--- src/rtl/mem_stall_pkg.sv ---
// Shared types and helpers for the memory stall controller: channel state
// encoding, stall-field width and per-channel mask field extraction.
package mem_stall_pkg;

   typedef enum logic [1:0] {
      ST_IDLE    = 2'd0,
      ST_WAITING = 2'd1,
      ST_DONE    = 2'd2
   } ch_state_t;

   localparam int unsigned MASK_MAX_W = 256;
   localparam int unsigned FIELD_MAX_W = 32;

   function automatic int unsigned field_width(input int unsigned n_stages);
      return n_stages + 1;
   endfunction

   // Returns channel ch's field (PC in bit 0, stages above), zero-extended.
   function automatic logic [FIELD_MAX_W-1:0] mask_field(
      input logic [MASK_MAX_W-1:0] mask,
      input int unsigned           ch,
      input int unsigned           fw
   );
      logic [MASK_MAX_W-1:0] sel;
      sel = (mask >> (ch * fw)) & ((MASK_MAX_W'(1) << fw) - MASK_MAX_W'(1));
      return FIELD_MAX_W'(sel);
   endfunction

endpackage

--- src/rtl/mem_wait_channel.sv ---
// Per-channel wait tracker: IDLE/WAITING/DONE FSM with stall, busy and
// done-state outputs. MEM_STALL_TIMEOUT_EN adds a forced-release counter.
//
// state      | meaning
// ST_IDLE    | no access outstanding
// ST_WAITING | access started, done not yet seen; stalls its masked enables
// ST_DONE    | access completed last edge; masks lower-priority stalls
module mem_wait_channel
   import mem_stall_pkg::*;
#(
   parameter int unsigned TIMEOUT = 255
) (
   input  logic clk_sys,
   input  logic rst_b,
   input  logic start,
   input  logic done,
   output logic stall,
   output logic busy,
   output logic in_done,
   output logic timeout
);

   ch_state_t state_q, state_d;
   logic      tmo_hit;

   if (TIMEOUT < 1) begin : g_cfg_check
      $error("mem_wait_channel: TIMEOUT must be at least 1");
   end

   always_ff @(posedge clk_sys) begin
      if (!rst_b) state_q <= ST_IDLE;
      else        state_q <= state_d;
   end

   always_comb begin
      state_d = state_q;
      stall   = 1'b0;
      case (state_q)
         ST_IDLE, ST_DONE: begin
            if (start && !done) begin
               state_d = ST_WAITING;
               stall   = 1'b1;
            end else if (start && done) begin
               state_d = ST_DONE;
            end else begin
               state_d = ST_IDLE;
            end
         end
         ST_WAITING: begin
            if (done || tmo_hit) state_d = ST_DONE;
            else                 stall   = 1'b1;
         end
         default: state_d = ST_IDLE;
      endcase
   end

`ifdef MEM_STALL_TIMEOUT_EN
   localparam int unsigned CNT_W = $clog2(TIMEOUT + 1);
   logic [CNT_W-1:0] cnt_q;

   // Held at zero outside WAITING so it reads 0 on the first waiting cycle.
   always_ff @(posedge clk_sys) begin
      if (!rst_b)                      cnt_q <= '0;
      else if (state_q != ST_WAITING)  cnt_q <= '0;
      else                             cnt_q <= cnt_q + 1'b1;
   end

   assign tmo_hit = (state_q == ST_WAITING) && !done && (cnt_q == CNT_W'(TIMEOUT));
`else
   assign tmo_hit = 1'b0;
`endif

   assign timeout = tmo_hit;
   assign busy    = (state_q == ST_WAITING);
   assign in_done = (state_q == ST_DONE);

endmodule

--- src/rtl/mem_stall_ctrl.sv ---
// N-channel pipeline stall controller: priority override, stall-mask OR and
// enable gating over per-channel wait trackers (timeout via MEM_STALL_TIMEOUT_EN).
module mem_stall_ctrl
   import mem_stall_pkg::*;
#(
   parameter int unsigned                   N_CH       = 2,
   parameter int unsigned                   N_STAGES   = 4,
   parameter logic [N_CH*(N_STAGES+1)-1:0] STALL_MASK = '1,
   parameter int unsigned                   TIMEOUT    = 255
) (
   input  logic                CLK,
   input  logic                RST_N,
   input  logic [N_CH-1:0]     start_i,
   input  logic [N_CH-1:0]     done_i,
   input  logic                en_pc_i,
   input  logic [N_STAGES-1:0] en_stage_i,
   output logic                en_pc_o,
   output logic [N_STAGES-1:0] en_stage_o,
   output logic [N_CH-1:0]     busy_o,
   output logic [N_CH-1:0]     timeout_o
);

   localparam int unsigned FW = field_width(N_STAGES);

   logic [N_CH-1:0] stall;
   logic [N_CH-1:0] in_done;
   logic [FW-1:0]   ch_mask [N_CH];
   logic [FW-1:0]   stall_vec;
   logic            higher_done;

   for (genvar k = 0; k < N_CH; k++) begin : g_ch
      assign ch_mask[k] = FW'(mask_field(MASK_MAX_W'(STALL_MASK), k, FW));

      mem_wait_channel #(
         .TIMEOUT (TIMEOUT)
      ) u_ch (
         .clk_sys (CLK),
         .rst_b   (RST_N),
         .start   (start_i[k]),
         .done    (done_i[k]),
         .stall   (stall[k]),
         .busy    (busy_o[k]),
         .in_done (in_done[k]),
         .timeout (timeout_o[k])
      );
   end

   // A channel in DONE hides the stall of every lower-priority channel.
   always_comb begin
      stall_vec   = '0;
      higher_done = 1'b0;
      for (int k = 0; k < N_CH; k++) begin
         if (stall[k] && !higher_done) stall_vec = stall_vec | ch_mask[k];
         higher_done = higher_done | in_done[k];
      end
      if (!RST_N) stall_vec = '0;
   end

   assign en_pc_o    = en_pc_i & ~stall_vec[0];
   assign en_stage_o = en_stage_i & ~stall_vec[FW-1:1];

endmodule

--- config.mk ---
export PLATFORM = ihp-sg13g2
export DESIGN_NAME = mem_stall_ctrl
export DESIGN_NICKNAME = d
export VERILOG_FILES = /design/src/rtl/mem_stall_pkg.sv /design/src/rtl/mem_wait_channel.sv /design/src/rtl/mem_stall_ctrl.sv
export SDC_FILE = /design/constraint.sdc
export NUM_CORES = 1
export LEC_CHECK = 0
export ABC_AREA = 0
export BUFFER_PORTS_ARGS = -buffer_cell sg13g2_buf_1
export CORE_AREA = 24 24 87 90
export DETAILED_ROUTE_END_ITERATION = 12
export DIE_AREA = 0 0 111 114
export GPL_TIMING_DRIVEN = 0
export PLACE_DENSITY = 0.4
export SLEW_MARGIN = 40
export SYNTH_ARGS = -nofsm -noshare
export SYNTH_HDL_FRONTEND = slang
export SYNTH_SLANG_ARGS = --single-unit
--- constraint.sdc ---
create_clock -name CLK -period 0.8 [get_ports CLK]
set_input_delay 0.04 -clock CLK [delete_from_list [all_inputs] [get_ports CLK]]
set_output_delay 0.04 -clock CLK [all_outputs]
set_load 0.005 [all_outputs]
Yosys cells after proc, flatten, opt, wreduce, memory -nomap -nowiden
Index checks and enable logic that the tools add are counted.
{ "classes": {"bitwise": 4, "reduce_logical": 12, "eq_ne": 6, "mux": 17} }
{ "op_table": {"columns": ["cell", "count"], "rows": [
  ["$mux W5", 3],
  ["$mux W2", 6],
  ["$pmux W2 S2", 2],
  ["$logic_and A1 B1 Y1", 5],
  ["$and A4 B4 Y4", 1],
  ["$eq A2 B1 Y1 const B", 2],
  ["$eq A2 B2 Y1 const B", 2],
  ["$logic_not A2 Y1", 2],
  ["$mux W1", 4],
  ["$ne A2 B2 Y1 const B", 2],
  ["$not A4 Y4", 1],
  ["$pmux W1 S2", 2],
  ["$reduce_or A2 Y1", 2],
  ["$logic_not A1 Y1", 3],
  ["$and A1 B1 Y1", 1],
  ["$not A1 Y1", 1]
]} }
{ "totals": {"out_inout_bits": 9, "ff_bits": 4} }

Longest topological paths before layout
Gate-level depths: netlist of the first run.
{ "depth": {"depth_word": 9, "ltp_mapped": 4, "mapped_depth_nobuf": 4} }

Hierarchy
From an unflattened synthesis of the first run, not the netlist that was laid out.
{ "unflattened": {"hier_cells": 35, "hier_area_um2": 497.1} }
{ "by_module_without_submodules": {"columns": ["mod", "n_inst", "cells_each", "seq_area_each_um2", "area_per_inst_um2"], "rows": [
  ["mem_wait_channel", 2, 14, 98.0, 206.8],
  ["mem_stall_ctrl", 1, 7, 0.0, 83.5]
]} }

Least setup slack after synthesis of the first run
Ideal clock, no wire load.
{ "synth_timing": {"path_type": "flip-flop to output port", "from": "register g_ch[1].u_ch.state_q[0]", "to": "output port en_pc_o", "arrival_time_ns": 0.564, "path_slack_ns": 0.196, "path_stages_with_launch": 4, "n_path_buf": 0, "cell_sequence": "dfrbpq_1 > nand2b_1 > a221oi_1 > nor3_1"} }
{ "synth_via": {"elab_chain_cells": 8} }
{ "synth_rtl": {"columns": ["element", "line", "rtl"], "rows": [
  ["start: declaration", "mem_wait_channel.sv:23", "ch_state_t state_q, state_d;"],
  ["start signal: assignment", "mem_wait_channel.sv:32", "else state_q <= state_d;"],
  ["$eq A2 B2 Y1 / $logic_not A2 Y1 (equally long branches)", null, null],
  ["$reduce_or A2 Y1", "mem_wait_channel.sv:38", "case (state_q)"],
  ["$pmux W1 S2 *", "mem_wait_channel.sv:38", null],
  ["$logic_and A1 B1 Y1 *", "mem_stall_ctrl.sv:53", "if (stall[k] && !higher_done) stall_vec = stall_vec | ch_mask[k];"],
  ["$mux W5 *", "mem_stall_ctrl.sv:53", null],
  ["$mux W5 *", "mem_stall_ctrl.sv:56", "if (!RST_N) stall_vec = '0;"],
  ["$not A1 Y1 *", "mem_stall_ctrl.sv:59", "assign en_pc_o = en_pc_i & ~stall_vec[0];"],
  ["$and A1 B1 Y1 *", "mem_stall_ctrl.sv:59", null],
  ["end: declaration", "mem_stall_ctrl.sv:17", "output logic en_pc_o,"]
]} }
Every way passes the cells marked *; elsewhere a longest branch is shown, timed or not.

Worst setup path after layout of the first run
Ends and elaborated chain as after synthesis.

==> run metrics, run 1 <==
Max Clock Freq 1173 MHz; fin crit share 1.066; Crit path buffers/inverters 2; Die X 111 um; Root Driver buf_2; placement row count 16; first-pass GRT wire length 2073 um; die area 12650 um2; crit-path cells nand2b_1, a221oi_1, buf_2, nor3_1, buf_2; DR vias 258; top post-synthesis cells by area dfrbpq_1 43%, nand2b_1 12%, inv_1 11%; Design Power 0.4858 mW; H-tree depth 1; CP Capture Type output pin; initial antenna violation count 0; hpwl dp 1135 um; Top cell by count, worst path buf_2; Netlist cell types 13; sum of negative setup slack -247.7 ps; final wirelength 1308 um; post-synthesis simple-gate area fraction 0.2835; Worst-Skew Late Latency 130 ps; Hold Path Class in2reg; # clock sinks 4; WHS 50.75 ps; largest net degree at the start of global routing 7; diodes inserted 0; Clock Pin Slew Worst Setup and Hold Paths 30 ps; Data arrival, critical path 810 ps; Crit-path slowest cell dfrbpq_2; crit start category flip-flop; most common cell after layout, fill and taps aside buf_1; Worst Setup EP en_pc_o; Tapcells 0; Worst-Margin Slew 141.2 ps; WL/cell 20.12 um; Tmin final 852.5 ps; Final Hold Fails 0; Metal4 routed WL 2 um; CORE AREA 3803 um2; Largest Register g_ch.u_ch.state_q; Seq/Total Area, Yosys 0.4252; main combinational cell family by area after synthesis simple AND/OR/NAND/NOR gates; Synth top area share 0.4252; final slew viol count 0; CP Class reg2out; total grt overflow 0; Levels on crit path 5; DRC Markers 0; Bufs on Longest Clock Path 2; area grow syn2layout 47.64%; leak pwr 193.2 nW; Final nets 78; Compound-Gate Fraction of Synth Area 0.09055; Warnings, synthesis 1; Top Registers g_ch.u_ch.state_q (4); Worst Setup SP g_ch[1].u_ch.state_q[0]; DR vias/cell 3.969; multiplexer share of the synthesized area 0; status finished with violations; CTS tree done; skew final 0.04645 ps; most frequent cells in the layout 18 x buf_1, 9 x inv_1, 9 x buf_2; unrepaired setup endpoints after global routing yes; max-fanout violation count 0; Avg Cell Area, Syn 12.13 um2; ANT nets after route 0; WL Metal3 736 um; Post-Syn Instances 38; Slew headroom 0.9437; IO Pins 20; reg2reg setup slack 130 ps; Crit Path Max Fanout 5; Critical Path Max Stage Delay 180 ps; CTS Hold Buffers Added 0; FF-to-FF path depth 5; synthesized area 460.9 um2; failing checks negative setup slack; CP delay by family, top buffers and inverters; worst setup margin -52.45 ps; Metal2 Wirelength 568 um; Die H 114 um; Pwr Density 713.9 nW/um2; number of flip-flops in the largest register 4; drt pass-1 iters 2; Max Cap Violations 0; Yosys reg bits 4; area leader, netlist dfrbpq_1; cts bufs inserted 3; Total GRT Usage 0.01717; post-synthesis xor/xnor area fraction 0; CP required 760 ps; Final Setup Violations 5; Starting Density 0.1212; PortBufs 17; Worst VDD drop 3.107 mV; RR Endpoint g_ch[1].u_ch.state_q[1]; fraction of layout cells with a size suffix above 1 0.1692; FF-to-FF Start g_ch[1].u_ch.state_q[1]; initial drt markers 19; number of global-route vias before repair 291; final RePlAce weighted congestion 0.5302
-- synthesized netlist by cell type --
cell and count:
nand2b_1 6, buf_1 4, nor3_1 5, dfrbpq_1 4
a21oi_1 2, inv_1 9, nor2b_1 1, nand2_1 1
nor2_1 2, tiehi 1, tielo 1, o21ai_1 1
a221oi_1 1
-- layout make-up --
cell class / instances / area [um2]
Buffer: 4 / 29.03
Clock buffer: 3 / 27.22
Fill cell: 296 / 3123
Inverter: 9 / 48.99
Multi-Input combinational cell: 19 / 177.8
Sequential cell: 4 / 197.8
Tie cell: 6 / 43.55
Timing Repair Buffer: 20 / 156.0
-- cells by family after synthesis --
logic type      after synthesis
flops                         4
simple gates                 15
other cells                   2
compound gates                4
buf+inv                      13
-- worst min path at each step --
stage / startpoint / end / depth (start not counted)
floorplan: done_i[1] / g_ch[1].u_ch.state_q[0] / 1
global placement: done_i[0] / g_ch[0].u_ch.state_q[1] / 3
detailed placement: done_i[1] / g_ch[1].u_ch.state_q[0] / 2
CTS: done_i[1] / g_ch[1].u_ch.state_q[0] / 2
global route: done_i[0] / g_ch[0].u_ch.state_q[1] / 3
finish: done_i[1] / g_ch[1].u_ch.state_q[0] / 2
-- timing repair --
| item | in CTS | in global routing |
|---|---|---|
| setup buffers | 3 | 0 |
| gates resized for setup | 4 | 3 |
| pin swaps | 1 | 1 |
| gates cloned | 0 | 0 |
| setup endpoints to repair | 5 | 5 |
-- routing by layer --
layer / part of all wire / global-route usage / vias up
Metal5: 0 / 0 / -
Metal4: 0.0015 / 0 / 0
Metal3: 0.56 / 0.02984 / 2
Metal2: 0.43 / 0.04011 / 93
Metal1: - / - / 163
-- stage by stage --
| step | util | std cells | area (um2) | setup WS [ps] |
|---|---|---|---|---|
| after global routing | 0.1789 | 65 | 680.4 | -158.3 |
| after CTS | 0.1775 | 65 | 675.0 | -44.91 |
| after global placement | 0.1613 | 59 | 613.3 | -0.3071 |
| final | 0.1789 | 65 | 680.4 | -52.45 |
| after floorplan | - | 42 | 489.9 | 195.7 |
| after detailed placement | 0.1613 | 59 | 613.3 | -3.344 |
-- where the power goes --
part	internal, mW	switching [mW]
clock network	0.0731	0.0512
registers	0.283	0.00293
logic	0.0391	0.0368
Power figures use the tool's default switching activity.
==> inputs of run 2 (changes only) <==
--- a/config.mk
+++ b/config.mk
@@ -8,8 +8,9 @@
 export ABC_AREA = 0
 export BUFFER_PORTS_ARGS = -buffer_cell sg13g2_buf_1
-export CORE_AREA = 24 24 87 90
+export CORE_AREA = 30 30 93 96
 export DETAILED_ROUTE_END_ITERATION = 12
-export DIE_AREA = 0 0 111 114
+export DIE_AREA = 0 0 123 126
 export GPL_TIMING_DRIVEN = 0
+export MAX_ROUTING_LAYER = Metal4
 export PLACE_DENSITY = 0.4
 export SLEW_MARGIN = 40
==> constraint.sdc (replaced) <==
create_clock -name CLK -period 0.8 [get_ports CLK]
set_input_delay 0.04 -clock CLK [delete_from_list [all_inputs] [get_ports CLK]]
set_output_delay 0.04 -clock CLK [all_outputs]
set_load 0.02 [all_outputs]
==> run metrics, run 2 (synthesis results as in run 1) <==
fin crit share 1.097 (+0.03125); unrepaired setup endpoints after global routing yes; CP Capture Type output pin; initial antenna violation count 0 (unchanged); Worst-Skew Late Latency 130 ps (about the same); post-route cell area 675.0 um2 (-0.80%); largest net degree at the start of global routing 7 (unchanged); Die H 126 um (+11%); placement row count 17 (+1); IO Pins 20 (unchanged); DR vias 265 (+2.7%); DP Cell Count 59 (unchanged); cts bufs inserted 3 (unchanged); DRC Markers 0 (unchanged); CTS tree done; Top cell by count, worst path buf_2; Place WS -52.44 ps (-49.09 ps); drt pass-1 iters 4 (+2); DR vias/cell 4.141 (+4.3%); Die X 123 um (+11%); crit start category flip-flop; Critical Path Max Stage Delay 190 ps (about the same); final wirelength 1438 um (+9.9%); WHS 54.33 ps (+3.580 ps); Root Driver buf_2; ANT nets after route 0 (unchanged); fraction of layout cells with a size suffix above 1 0.1875 (+0.01827); leak pwr 207.0 nW (+7.2%); dpl cell area 613.3 um2 (unchanged); Finished Layout Cells 64 (-1.5%); diodes inserted 0 (unchanged); number of global-route vias before repair 307 (+5.5%); Hold Path Class in2reg; max-fanout violation count 0 (unchanged); Largest Register g_ch.u_ch.state_q; FILL cells 312 (+5.4%); initial drt markers 6 (-13); Max Clock Freq 1140 MHz (-2.8%); Top Registers g_ch.u_ch.state_q (4); area grow syn2layout 46.46%; Clock Pin Slew Worst Setup and Hold Paths 30 ps (about the same); skew final 0.02567 ps (-0.02078 ps); Final nets 77 (-1.3%); first-pass GRT wire length 2160 um (+4.2%); CORE AREA 4010 um2 (+5.4%); crit-path cells nand2b_1, a221oi_1, buf_2, nor3_1, buf_2; final slew viol count 0 (unchanged); Worst-Margin Slew 128.8 ps (-12.41 ps); Tapcells 0 (unchanged); Starting Density 0.1149 (-0.006251); most common cell after layout, fill and taps aside buf_1; Final Hold Fails 0 (unchanged); Slew headroom 0.9486 (+0.004949); CP Class reg2out; Crit Path Max Fanout 5 (unchanged); final core occ 0.1683 (-0.01059); die area 15500 um2 (+22%); failing checks negative setup slack; H-tree depth 1 (unchanged); final RePlAce weighted congestion 0.6914 (+30%); number of flip-flops in the largest register 4 (unchanged); Pwr Density 743.3 nW/um2 (+4.1%); status finished with violations; most frequent cells in the layout 16 x buf_1, 10 x buf_2, 9 x inv_1; worst setup margin -77.45 ps (-25.00 ps); register area 197.8 um2 (unchanged); PortBufs 17 (unchanged); total grt overflow 0 (unchanged); Max Cap Violations 0 (unchanged); reg2reg setup slack 150 ps (+20 ps); Bufs on Longest Clock Path 2 (unchanged); Tmin final 877.5 ps (+25.00 ps); Data arrival, critical path 840 ps (+30 ps); # clock sinks 4 (unchanged); area occupied by multi-input gates 177.8 um2 (unchanged); WL/cell 22.47 um (+12%); Crit-path slowest cell dfrbpq_2; Final Setup Violations 5 (unchanged); Worst VDD drop 1.085 mV (-65%); Design Power 0.5017 mW (+3.3%); CP required 760 ps (about the same); Total GRT Usage 0.01985 (+0.002672); sum of negative setup slack -374.3 ps (-126.7 ps)
## run 2: cell count changes in the layout (fill, tap and decap cells not counted)
cell	delta
buf_1	-2
buf_2	+1
## run 2: where the power goes
group	switching [mW]	total, mW	internal [mW]
logic	0.0539	0.0932	0.0393
registers	0.00293	0.286	0.283
clock network	0.0497	0.123	0.0731
## run 2: worst paths after layout
| kind | from | end | cells past startpoint |
|---|---|---|---|
| max | g_ch[1].u_ch.state_q[0] | en_stage_o[0] | 5 |
| min | done_i[1] | g_ch[1].u_ch.state_q[0] | 2 |
| max reg2reg | g_ch[1].u_ch.state_q[1] | g_ch[1].u_ch.state_q[1] | 5 |
| min reg2reg | g_ch[0].u_ch.state_q[0] | g_ch[0].u_ch.state_q[1] | 2 |
## run 2: final cells by class
type | count | share of cell area
buffer | 4 | 0.04301
clock buffer | 3 | 0.04032
inverter | 9 | 0.07258
multi-input combinational | 19 | 0.2634
sequential | 4 | 0.2930
tie | 6 | 0.06452
timing repair buffer | 19 | 0.2231
## run 2: critical path, delay by kind of cell (launching register included)
kind	cells	cell delay, ps
simple gates	2	120
buf+inv	2	250
flops	1	190
compound gates	1	160
## run 2: what timing repair did
item | CTS | global route
pin swaps | 1 | 0
setup buffers | 2 | 0
setup endpoints to repair | 5 | 6
gates resized for setup | 6 | 2
hold buffers | 0 | 0
## run 2: metal layers
layer   wire [um]  track usage
Metal5          0            -
Metal4          4            0
Metal3        820      0.02724
Metal2        613      0.02988
